===== src/rtl/mux_unstriping_n.sv =====
// N-lane unstriping mux: per-lane FIFOs absorb skew, and a registered output
// re-serialises the words round-robin from lane 0, with a ready/valid handshake.
// Ports:
//   clk_Nf        clock at the aggregate word rate
//   reset         asynchronous, active-high
//   data_in       lane i occupies bits [i*DATA_WIDTH +: DATA_WIDTH]
//   valid_in      per-lane word valid
//   ready_in      per-lane FIFO not full
//   data_out      unstriped word
//   valid_out     data_out holds a word
//   ready_out     consumer accepts data_out
//   selector      lane the next output word is taken from
//   overflow_err  sticky per-lane word-dropped flag
module mux_unstriping_n #(
    parameter int NUM_LANES  = 4,
    parameter int DATA_WIDTH = 32,
    parameter int FIFO_DEPTH = 4
) (
    input  logic                            clk_Nf,
    input  logic                            reset,
    input  logic [NUM_LANES*DATA_WIDTH-1:0] data_in,
    input  logic [NUM_LANES-1:0]            valid_in,
    output logic [NUM_LANES-1:0]            ready_in,
    output logic [DATA_WIDTH-1:0]           data_out,
    output logic                            valid_out,
    input  logic                            ready_out,
    output logic [$clog2(NUM_LANES)-1:0]    selector,
    output logic [NUM_LANES-1:0]            overflow_err
);

    localparam int SW = $clog2(NUM_LANES);
    localparam int PW = $clog2(FIFO_DEPTH);
    localparam int CW = PW + 1;

    logic [NUM_LANES-1:0]  full;
    logic [NUM_LANES-1:0]  empty;
    logic [DATA_WIDTH-1:0] head [NUM_LANES];
    logic                  load;

    // Stall on an empty lane rather than skipping it, so word order holds.
    always_comb begin
        load = (!valid_out || ready_out) && !empty[selector];
    end

    assign ready_in = ~full;

    for (genvar g = 0; g < NUM_LANES; g++) begin : g_lane
        logic [DATA_WIDTH-1:0] mem [FIFO_DEPTH];
        logic [PW-1:0]         wr_ptr;
        logic [PW-1:0]         rd_ptr;
        logic [CW-1:0]         count;
        logic                  ovf;
        logic                  push;
        logic                  pop;

        assign full[g]         = (count == CW'(FIFO_DEPTH));
        assign empty[g]        = (count == '0);
        assign head[g]         = mem[rd_ptr];
        assign overflow_err[g] = ovf;

        // Push is gated by the registered full flag only: a full FIFO
        // rejects a push even when it pops on the same edge.
        assign push = valid_in[g] && !full[g];
        assign pop  = load && (selector == SW'(g));

        always_ff @(posedge clk_Nf or posedge reset) begin
            if (reset) begin
                wr_ptr <= '0;
                rd_ptr <= '0;
                count  <= '0;
                ovf    <= 1'b0;
            end else begin
                if (push)
                    wr_ptr <= wr_ptr + PW'(1);
                if (pop)
                    rd_ptr <= rd_ptr + PW'(1);
                case ({push, pop})
                    2'b10:   count <= count + CW'(1);
                    2'b01:   count <= count - CW'(1);
                    default: count <= count;
                endcase
                if (valid_in[g] && full[g])
                    ovf <= 1'b1;
            end
        end

        always_ff @(posedge clk_Nf) begin
            if (push)
                mem[wr_ptr] <= data_in[g*DATA_WIDTH +: DATA_WIDTH];
        end
    end

    always_ff @(posedge clk_Nf or posedge reset) begin
        if (reset) begin
            data_out  <= '0;
            valid_out <= 1'b0;
            selector  <= '0;
        end else if (load) begin
            data_out  <= head[selector];
            valid_out <= 1'b1;
            selector  <= selector + SW'(1);
        end else if (valid_out && ready_out) begin
            valid_out <= 1'b0;
        end
    end

endmodule


===== config.mk =====
export PLATFORM = asap7
export DESIGN_NAME = mux_unstriping_n
export DESIGN_NICKNAME = d
export VERILOG_FILES = /design/src/rtl/mux_unstriping_n.sv
export SDC_FILE = /design/constraint.sdc
export NUM_CORES = 1
export LEC_CHECK = 0
export ABC_AREA = 1
export BUFFER_PORTS_ARGS = -buffer_cell BUFx2_ASAP7_75t_R
export CORE_ASPECT_RATIO = 0.9
export CORE_MARGIN = 1.2
export CORE_UTILIZATION = 54
export CORNER = TC
export DETAILED_ROUTE_END_ITERATION = 16
export GPL_TIMING_DRIVEN = 1
export PLACE_DENSITY = 0.74
export SLEW_MARGIN = 20
export SYNTH_ARGS = -nofsm -noshare
export SYNTH_HDL_FRONTEND = slang
export SYNTH_SLANG_ARGS = --single-unit

===== constraint.sdc =====
# times in ps, capacitances in fF
create_clock -name clk_Nf -period 580 [get_ports clk_Nf]
set_input_delay 87 -clock clk_Nf [delete_from_list [all_inputs] [get_ports clk_Nf]]
set_output_delay 87 -clock clk_Nf [all_outputs]
set_load 5 [all_outputs]

Word-level counts from Yosys, hierarchy flattened
Memories as Yosys holds them, arrays and structs flattened.
Index checks and enable logic that the tools add are counted.
Word-level totals
  RAM bits: 512
  input port bits: 135
  logic and storage cells: 109
  bits in registers: 67
  memories: 4
  output and inout bits: 43
Cells by class
  $lt $le $gt $ge: 2
  bitwise gates (word level): 2
  reductions and logical operators: 31
  multiplexer cells: 19
  equal/unequal tests: 15
  $add $sub $neg: 17
Memory list
  g_lane[0].mem: depth 4, bits a word 32, rd ports 1, clocked after memory_dff 0, wr ports 1, RTL line 48  | logic [DATA_WIDTH-1:0] mem [FIFO_DEPTH];
  g_lane[1].mem: depth 4, bits a word 32, rd ports 1, clocked after memory_dff 0, wr ports 1, RTL line 48
  g_lane[2].mem: depth 4, bits a word 32, rd ports 1, clocked after memory_dff 0, wr ports 1, RTL line 48
  g_lane[3].mem: depth 4, bits a word 32, rd ports 1, clocked after memory_dff 0, wr ports 1, RTL line 48
Operator list (number)
  binary-select mux 32 bit (select 2 bit): 1
  two-way mux 32 bit: 2
  one-hot mux 3 bit (2 select lines): 4
  adder 2 x 1 -> 2 bit (second input constant): 9
  logical AND 1 bit: 14
  adder 3 x 1 -> 3 bit (second input constant): 4
  equality test 2 bit (second input constant): 6
  equality test 3 bit (second input constant): 4
  logical NOT 3 bit: 4
  subtractor 3 x 1 -> 3 bit (second input constant): 4
  two-way mux 1 bit: 11
  equality test 2 x 1 -> 1 bit (second input constant): 5
  nonzero test 2 bit: 5
  logical NOT 1 bit: 6
  inverter 4 bit: 1
  greater-or-equal comparator 3 bit (second input constant): 1
  less-than comparator 2 x 3 -> 1 bit (second input constant): 1
  inverter 2 -> 3 bit: 1
  binary-select mux 1 bit (select 2 bit): 1
  logical NOT 2 bit: 1
  logical OR 1 bit: 1

Longest topological paths before layout
Gate-level depths: netlist of run 1.
  word-level depth: 8
  mapped depth: 12

Worst setup path before layout of run 1
No wires, ideal clock.
  path type: register to register
  from: register g_lane[1].count[0]
  to: memory g_lane[1].mem[1][10]
  cell stages (with the launch flop): 11
  slack: 221.8 ps
  required time: 562.0 ps
  arrival time: 340.2 ps
  setup time: 18.0 ps
  period minus slack after synthesis: 358.2 ps
  path buffers: 2
  cells stage by stage: DFFASRHQNx1 -> NAND2x1 -> INVx2 -> NAND2x1 -> AND2x4 -> INVx2 -> OR3x1 -> BUFx3 -> BUFx3 -> NAND2x1 -> OA21x2
Between the ends
  longest elaborated chain between the ends: 5
RTL lines
  from (decl): RTL line 51  | logic [CW-1:0] count;
  from (signal assigned): RTL line 78  | 2'b10: count <= count + CW'(1);
  from (signal assigned): RTL line 79  | 2'b01: count <= count - CW'(1);
  from (signal assigned): RTL line 80  | default: count <= count;
  equality test 3 bit: RTL line 56  | assign full[g] = (count == CW'(FIFO_DEPTH));
  logical NOT 1 bit: RTL line 63  | assign push = valid_in[g] && !full[g];
  logical AND 1 bit: RTL line 63
  two-way mux 1 bit: RTL line 88  | if (push)
  two-way mux 1 bit (not written as such): RTL line 89  | mem[wr_ptr] <= data_in[g*DATA_WIDTH +: DATA_WIDTH];
  to (decl): RTL line 48
No other way between the ends.

Worst setup path after layout of run 1
  from: register selector[0]
  to: register data_out[22]
Between the ends
  longest elaborated chain between the ends: 4
  elaborated cells between the ends (all ways): 8
  those cells by class: mux (5); bitwise (1); reduce/logical (2)
RTL lines
  from (decl): RTL line 27  | output logic [$clog2(NUM_LANES)-1:0] selector,
  from (signal assigned): RTL line 101  | selector <= selector + SW'(1);
  inverter 2 -> 3 bit (not written as such) / binary-select mux 1 bit (select 2 bit) (equally long branches): RTL line 99, 42
  binary-select mux 32 bit (select 2 bit) / two-way mux 1 bit (equally long branches): RTL line 99, 42
  two-way mux 32 bit (not written as such) / logical NOT 1 bit (equally long branches): RTL line 99, 42
  two-way mux 32 bit (not written as such) / logical AND 1 bit (equally long branches): RTL line 99, 42
  to (signal assigned): RTL line 99  | data_out <= head[selector];
  to (decl): RTL line 24  | output logic [DATA_WIDTH-1:0] data_out,
Several ways; a longest one is shown, not always the timed one. The select of a mux whose other input is x is not followed.
A chain may end at the register's enable or synchronous reset.

==> results of run 1 <==
[layout make-up]
cell class | instances | area (um2) | share of cell area
Clock buffer | 48 | 12.3 | 0.0308
Clock inverter | 5 | 0.350 | 0.000876
Inverter | 82 | 3.83 | 0.00960
Multi-Input combinational cell | 1942 | 180 | 0.451
Sequential cell | 579 | 175 | 0.437
Tap cell | 231 | 6.74 | 0.0169
Tie cell | 67 | 2.93 | 0.00734
Timing Repair Buffer | 224 | 18.4 | 0.0461
[registers in the layout, summed over array words and instances (netlist names)]
| register | count |
|---|---|
| selector | 2 |
| g_lane.rd_ptr | 8 |
| valid_out | 1 |
| g_lane.ovf | 4 |
| g_lane.mem | 512 |
| g_lane.count | 12 |
| data_out | 32 |
| g_lane.wr_ptr | 8 |
[where the power goes]
group	internal, W	total (W)	switching, W
combinational	0.00158	0.00322	0.00164
sequential	0.00225	0.00266	0.000409
clock	0.000444	0.000842	0.000398
[cell families (layout without fill, tap and decap cells)]
logic type	count (synthesis)	after routing	share of synthesized area
xor gates and xnor gates	24	24	0.0103
DFF	579	579	0.465
and+or+nand+nor	692	692	0.166
other	1	67	0.000117
buffers and inverters	301	359	0.0546
AOI/OAI and AO/OA	1226	1226	0.304
[final timing paths]
path / start / end / slack, ps
max in group asynchronous: reset / data_out[16]$_DFFE_PP0P_ / 416
worst max-delay path: selector[0]$_DFFE_PP0P_ / data_out[22]$_DFFE_PP0P_ / 140
worst min register to register: data_out[20]$_DFFE_PP0P_ / data_out[20]$_DFFE_PP0P_ / 56
worst min-delay path: data_in[114] / g_lane[3].mem[1][18]$_DFFE_PP_ / 6
worst max register to register: selector[0]$_DFFE_PP0P_ / data_out[22]$_DFFE_PP0P_ / 140
min in group asynchronous: reset / data_out[7]$_DFFE_PP0P_ / 13
[cell usage in the layout (no fill, tap or decap), types with 4 or more instances in the layout]
master       count
BUFx8            8
AND3x1          16
NAND2x1        336
BUFx6f           7
DFFHQNx1       512
NAND3x1         12
INVx2           11
NOR2x2           5
AND2x2          19
BUFx10           7
BUFx16f         28
AOI21x1         15
OA21x2         266
DFFASRHQNx1     67
AO21x1         869
NOR2x1         282
BUFx2          180
INVx3            6
OAI21x1         68
TIEHIx1         67
BUFx3           33
INVx1           69
BUFx4f           4
NOR3x1           4
XOR2x2          23
OR3x1           11
[stage by stage]
step,hold slack (ps),total power [W],std cells
floorplan,53.5,0.00549,2889
global placement,56.7,0.00583,3121
detailed placement,56.8,0.00587,3121
CTS,1.12,0.00669,3174
global route,0.551,0.00693,3178
finish,6.18,0.00671,3178
[metal layers]
metal,vias up,global-route usage,part of all wire
M7,-,0,0
M6,0,0,0
M5,0,0.0218,0.029
M4,173,0.0284,0.11
M3,1496,0.228,0.47
M2,13900,0.292,0.39
M1,9600,-,-
==> impl_metrics.yaml, run 1 <==
status:
  status: "complete, no violations"
synth:
  netlist-cell-type-count: 29
  ys.flop_type: "DFFHQNx1"
  synth.top_cells.by_count: "869 x AO21x1, 512 x DFFHQNx1, 336 x NAND2x1"
  ys_top_cells_by_area: "DFFHQNx1 40%, AO21x1 20%, NAND2x1 7.8%"
  synth_most_common_cell: "AO21x1"
  yosys_warnings: 1
  netlist_area_um2: 375
  yosysTopAreaCell: "DFFHQNx1"
  synth-seq-area-share: 0.465
  synth_seq_cells: 579
  synth_area_per_cell_um2: 0.133
  syn_inst: 2823
  yosys.area.top_type_share: 0.398
  async_reset_ff_frac: 0.116
setup_path:
  critPathTopFamily: "compound AO/OA/AOI/OAI gates"
  critPathMaxStageDelay_ps: 94
  cp.depth: 9
  r2r_cells: 9
  cp_num_buf_inv: 3
  slowest_stage: "DFFASRHQNx1"
  critPathMaxFanout: 28
  start_kind: "register"
  required_ps: 656
  worstPathCellList: "INVx3 -> NAND2x1 -> BUFx3 -> AOI21x1 -> NOR2x1 -> AOI21x1 -> BUFx6f -> OAI21x1 -> OAI21x1"
  critPathKind: "reg -> reg"
  critPathCaptureType: "register"
  worstPathArrival_ps: 516
timing:
  worst_slack_ps: 140
  relSlewSlack: 0.116
  drv_slew: 0
  fin_skew_ps: 14.0
  final-setup-viol-count: 0
  tightest_slew_ps: 283
  fin_tns_setup_ps: 0
  timing.final.crit_share: 0.758
  min_period_ps: 440
  max_freq_mhz: 2270
  finalHoldViolations: 0
  rsz0062_at_grt: "no"
power:
  p_leak_nw: 311
  peakVddDrop_mv: 6.32
  cellPowerDensity_mw_per_mm2: 16800
placed_design:
  place_congestion: 0.567
  dp_hpwl_um: 5530
  port_buffers: 177
  placed_area_um2: 386
  pre_cts_ws_ps: 150
hold_path:
  hold_path.class: "in -> reg"
  min_path_cells: 2
finish:
  n_fill_cell: 3458
  final_cell_area_um2: 399
  utilization: 0.580
  num_antenna_cells: 0
  final_nets: 3061
  layout-drive-gt1-share: 0.208
  area_growth_pct: 6.40
global_routing:
  overflow: 0
  grt_pass1_wl_um: 12500
  track_usage: 0.116
  grt_pass1_vias: 22500
  grt_max_degree: 67
drt:
  wl_per_cell_um: 2.59
  route.detailed.drc: 0
  wl_m4_um: 941
  drt-m2-wl_um: 3170
  postRouteAntennaNets: 0
  drt-pass1-iter-count: 4
  wl_m3_um: 3870
  vias: 25200
  drt-total-wl_um: 8220
  drt_iter0_markers: 602
  avgViaCountPerCell: 7.92
die:
  rows: 92
  coreArea_um2: 688
  initial_core_util: 0.546
  dieWidth_um: 30.2
  dieArea_um2: 828
  io_pins: 178
  die_h_um: 27.4
clocking:
  cts_buffers: 30
  ctsResizeCount: 0
  hold_buffers: 0
  clk_latency_ps: 106
  clk_pin_slew_ps: 20
  cts_tree: "built"
  htreeDepth: 1
  clockBufferDepth: 3
  cts_root_buf: "BUFx8"
  cts_setup_buffers: 0
  clkSinkCount: 579
job:
  maxCapViolCount: 0
No activity file was read; power rests on OpenSTA's default activity.
==> run 2, diff against run 1 <==
ABC_AREA = 0   (was 1)
PLACE_DENSITY = 0.77   (was 0.74)
clock period = 370 ps   (was 580 ps; I/O delays follow)
==> impl_metrics.yaml, run 2 <==
status:
  status: "complete, no violations"
power:
  pwr-share-seq: 0.404
  power_frac_comb: 0.476
  switching_share: 0.363
  p_clk_frac: 0.120
  cellPowerDensity_mw_per_mm2: 25000
  peakVddDrop_mv: 10.4
  p_int_w: 0.00681
  power_switching_w: 0.00389
  p_leak_nw: 330
setup_path:
  critPathTopFamily: "compound AO/OA/AOI/OAI gates"
  start_kind: "register"
  critPathCaptureType: "register"
  required_ps: 446
  worstPathArrival_ps: 425
  cp_num_buf_inv: 1
  worstPathCellList: "INVx2 -> OA211x2 -> OA31x2 -> NAND2x1 -> AO32x1"
  critPathMaxFanout: 24
  slowest_stage: "DFFASRHQNx1"
  critPathKind: "reg -> reg"
  critPathMaxStageDelay_ps: 95
die:
  dieWidth_um: 30.5
  rows: 93
  die_h_um: 27.7
  coreArea_um2: 705
  io_pins: 178
  dieArea_um2: 847
  initial_core_util: 0.546
synth:
  synth-seq-area-share: 0.454
  netlist_area_um2: 385
  yosys_warnings: 1
  netlist-cell-type-count: 31
  yosysTopAreaCell: "DFFHQNx1"
  synth.top_cells.by_count: "666 x AO21x1, 549 x NOR2x1, 512 x DFFHQNx1"
  yosys.area.top_type_share: 0.388
  syn_inst: 2940
  async_reset_ff_frac: 0.116
  synth_most_common_cell: "AO21x1"
  ys_top_cells_by_area: "DFFHQNx1 39%, AO21x1 15%, NOR2x1 12%"
  synth_seq_cells: 579
  ys.flop_type: "DFFHQNx1"
  synth_area_per_cell_um2: 0.131
finish:
  area_growth_pct: 11.1
  num_antenna_cells: 0
  final_cell_area_um2: 428
  largestRegisters: "g_lane.mem (512), data_out (32), g_lane.count (12)"
  final_cells: 3562
  top_register: "g_lane.mem"
  layout-drive-gt1-share: 0.287
  layout_common_cells: "666 x AO21x1, 549 x NOR2x1, 512 x DFFHQNx1"
  largest_reg_flops: 512
  final_common_cell: "AO21x1"
  final_nets: 3441
drt:
  postRouteAntennaNets: 0
  drt_iter0_markers: 716
  route.detailed.drc: 0
  drt-pass1-iter-count: 4
  drt-total-wl_um: 8520
  wl_m4_um: 1080
  wl_m3_um: 4100
  wl_per_cell_um: 2.39
  vias: 26800
  avgViaCountPerCell: 7.53
  drt-m2-wl_um: 3100
placed_design:
  place_inst: 3239
  pre_cts_ws_ps: 39.8
  place_congestion: 0.600
  placed_area_um2: 396
  port_buffers: 177
  dp_hpwl_um: 5820
clocking:
  ctsResizeCount: 0
  cts_buffers: 30
  clk_latency_ps: 105
  clkSinkCount: 579
  clk_pin_slew_ps: 18
  cts_tree: "built"
  cts_root_buf: "BUFx8"
  htreeDepth: 1
  clockBufferDepth: 3
timing:
  tightest_slew_ps: 175
  max_freq_mhz: 2860
  min_period_ps: 350
  final-setup-viol-count: 0
  finalHoldViolations: 0
  fin_tns_setup_ps: 0
  relSlewSlack: 0.452
  drv_slew: 0
  rsz0062_at_grt: "no"
  timing.final.crit_share: 0.945
  fin_skew_ps: 13.3
  worst_slack_ps: 20.4
global_routing:
  grt_max_degree: 97
  overflow: 0
  grt_pass1_vias: 24300
  grt_pass1_wl_um: 13000
  track_usage: 0.118
job:
  maxCapViolCount: 0
hold_path:
  hold_path.class: "in -> reg"
[run 2: cell types whose count changed in the layout (fill, tap and decap cells not counted), moves of 170 or more]
cell,previous run,this run
OA211x2,0,170
NOR2x1,282,549
OA21x2,266,52
BUFx2,180,455
AO21x1,869,666
NAND2x1,336,145
[run 2: power groups by stage]
stage	clock (W)	combinational (W)	sequential, W
floorplan	0	0.00447	0.00429
detailed placement	0	0.00500	0.00438
finish	0.00129	0.00510	0.00432
global placement	0	0.00492	0.00436
global route	0.00134	0.00531	0.00437
CTS	0.00129	0.00506	0.00432
[run 2: per-layer routing]
| metal | vias to the layer above | share of wire | GRT usage |
|---|---|---|---|
| M7 | - | 0 | 0 |
| M4 | 179 | 0.13 | 0.0320 |
| M6 | 0 | 0.0016 | 0 |
| M2 | 14500 | 0.36 | 0.285 |
| M5 | 2 | 0.026 | 0.0180 |
| M3 | 1696 | 0.48 | 0.240 |
| M1 | 10400 | - | - |
[run 2: cell families after synthesis]
logic type	count (synthesis)	share of synthesized area
compound gates	1000	0.262
simple gates	891	0.203
flops	579	0.454
buf+inv	448	0.0722
xor+xnor	21	0.00883
other cells	1	0.000114
[run 2: per-stage QoR]
stage / hold WS [ps] / power (W) / util
floorplan: 53.6 / 0.00876 / -
global placement: 55.3 / 0.00928 / 0.561
detailed placement: 55.9 / 0.00938 / 0.561
CTS: 0.206 / 0.0107 / 0.606
global route: 2.34 / 0.0110 / 0.606
finish: 3.15 / 0.0107 / 0.606
[run 2: final timing paths]
| check | slack (ps) | cells after the start | start | end |
|---|---|---|---|---|
| max | 20 | 5 | selector[0]$_DFFE_PP0P_ | g_lane[3].count[2]$_DFFE_PP0P_ |
| min | 3 | 4 | valid_in[2] | g_lane[2].ovf$_DFFE_PP0P_ |
| max reg2reg | 20 | 5 | selector[0]$_DFFE_PP0P_ | g_lane[3].count[2]$_DFFE_PP0P_ |
| min reg2reg | 55 | 1 | g_lane[3].ovf$_DFFE_PP0P_ | g_lane[3].ovf$_DFFE_PP0P_ |
| max in group asynchronous | 261 | 5 | reset | g_lane[1].wr_ptr[1]$_DFFE_PP0P_ |
| min in group asynchronous | 5 | 4 | reset | data_out[28]$_DFFE_PP0P_ |
[run 2: worst reg2reg max path, stage by stage, from the launching register on]
cell and delay, ps:
DFFASRHQNx1 95, INVx2 29, OA211x2 48, OA31x2 60, NAND2x1 55, AO32x1 34
[run 2: area by class of cell]
type                    instances  area, um2
fillers                      3449        278
multi-input cells            1912        182
flip-flops and latches        579        175
repair buffers                501       38.9
clock buffers                  49       11.7
inverters                     215       9.48
well taps                     233       6.79
tie cells                      67       2.93
clock inverters                 6      0.714
[run 2: what timing repair did]
action	in CTS	in global routing
endpoints found under the hold margin	535	1
hold buffers	267	1
setup buffers	0	0
==> run 3, diff against run 2 <==
HOLD_SLACK_MARGIN = 8.0   (was default)
==> impl_metrics.yaml, run 3 (synthesized netlist as in run 2, its figures left out) <==
status:
  status: "complete, no violations"
power:
  power_w: 0.0108
  peakVddDrop_mv: 10.4
  p_leak_nw: 337
  cellPowerDensity_mw_per_mm2: 24900
clocking:
  clk_pin_slew_ps: 18
  cts_root_buf: "BUFx8"
  htreeDepth: 1
  cts_buffers: 30
  ctsResizeCount: 0
  cts_tree: "built"
  clk_latency_ps: 105
  clockBufferDepth: 3
  cts_setup_buffers: 0
  clkSinkCount: 579
finish:
  seq_area_um2: 175
  final_common_cell: "AO21x1"
  n_fill_cell: 3435
  num_antenna_cells: 0
  multi_input_area_um2: 182
  layout-drive-gt1-share: 0.308
  utilization: 0.617
  top_register: "g_lane.mem"
  layout_common_cells: "666 x AO21x1, 556 x BUFx2, 549 x NOR2x1"
  largest_reg_flops: 512
  largestRegisters: "g_lane.mem (512), data_out (32), g_lane.count (12)"
  final_nets: 3542
  area_growth_pct: 13.0
drt:
  vias: 27200
  drt_iter0_markers: 734
  wl_per_cell_um: 2.35
  drt-pass1-iter-count: 4
  drt-m2-wl_um: 3120
  wl_m4_um: 1110
  postRouteAntennaNets: 0
  wl_m3_um: 4160
  avgViaCountPerCell: 7.43
  route.detailed.drc: 0
  drt-total-wl_um: 8610
timing:
  timing.final.crit_share: 0.959
  relSlewSlack: 0.451
  rsz0062_at_grt: "no"
  fin_hold_ws_ps: 10.2
  final-setup-viol-count: 0
  tightest_slew_ps: 176
  fin_skew_ps: 12.8
  max_freq_mhz: 2820
  drv_slew: 0
  min_period_ps: 355
  fin_tns_setup_ps: 0
  finalHoldViolations: 0
global_routing:
  overflow: 0
  track_usage: 0.119
  grt_max_degree: 97
  grt_pass1_wl_um: 13100
  grt_pass1_vias: 24700
setup_path:
  slowest_stage: "DFFASRHQNx1"
  required_ps: 468
  critPathMaxFanout: 64
  critPathCaptureType: "register"
  start_kind: "register"
  critPathKind: "reg -> reg"
  critPathMaxStageDelay_ps: 85
  worstPathArrival_ps: 453
  worstPathCellList: "NAND2x1 -> OA21x2 -> AND3x1 -> BUFx6f -> NOR2x1 -> AO21x1 -> BUFx2"
die:
  rows: 93
  dieWidth_um: 30.5
  die_h_um: 27.7
  initial_core_util: 0.546
  coreArea_um2: 705
  io_pins: 178
  dieArea_um2: 847
placed_design:
  dp_hpwl_um: 5820
  port_buffers: 177
  place_congestion: 0.600
job:
  maxCapViolCount: 0
hold_path:
  hold_path.class: "in -> reg"
run 3: changes by cell type in the layout (fill, tap and decap cells not counted), sizes merged:
| cell | change |
|---|---|
| BUF | +101 |
run 3: power by group:
group	internal (W)	switching, W	leakage [nW]
Clock	0.000655	0.000631	18.3
Combinational	0.00263	0.00257	189
Sequential	0.00360	0.000714	130
run 3: timing repair:
action,in CTS,in global routing
hold buffers,354,15
endpoints found under the setup margin,0,0
hold endpoints to repair,545,24
run 3: worst paths after layout:
path / start / to / slack (ps) / cells past startpoint
max reg2reg: g_lane[2].count[1]$_DFFE_PP0P_ / g_lane[2].mem[1][2]$_DFFE_PP_ / 15 / 7
min reg2reg: g_lane[3].ovf$_DFFE_PP0P_ / g_lane[3].ovf$_DFFE_PP0P_ / 55 / 1
max: g_lane[2].count[1]$_DFFE_PP0P_ / g_lane[2].mem[1][2]$_DFFE_PP_ / 15 / 7
max in group asynchronous: reset / g_lane[1].wr_ptr[1]$_DFFE_PP0P_ / 305 / 5
min in group asynchronous: reset / g_lane[0].rd_ptr[0]$_DFFE_PP0P_ / 22 / 5
min: data_in[8] / g_lane[0].mem[3][8]$_DFFE_PP_ / 10 / 4
run 3: routing by layer:
metal,part of all wire,track usage
M4,0.13,0.0330
M7,0,0
M3,0.48,0.244
M2,0.36,0.286
M6,0.00035,0
M5,0.025,0.0177
run 3: per-stage QoR:
step                setup WS [ps]  std cells  area (um2)
CTS                          21.1       3648         434
global route                 7.08       3663         435
global placement             45.0       3239         396
floorplan                    74.3       3006         388
detailed placement           39.8       3239         396
finish                       15.2       3663         435
run 3: worst max-delay path: cells and delay by family (launching register included):
family                 cells  cell delay, ps
AND/OR/NAND/NOR            3              97
buffers and inverters      2              59
flip-flops                 1              85
AO/OA/AOI/OAI              2              67
run 3: final cells by class:
cell class	count	share of cell area
clock buffers	49	0.0268
clock inverters	6	0.00164
inverters	215	0.0218
multi-input cells	1912	0.419
flip-flops and latches	579	0.402
well taps	233	0.0156
tie cells	67	0.00674
repair buffers	602	0.106
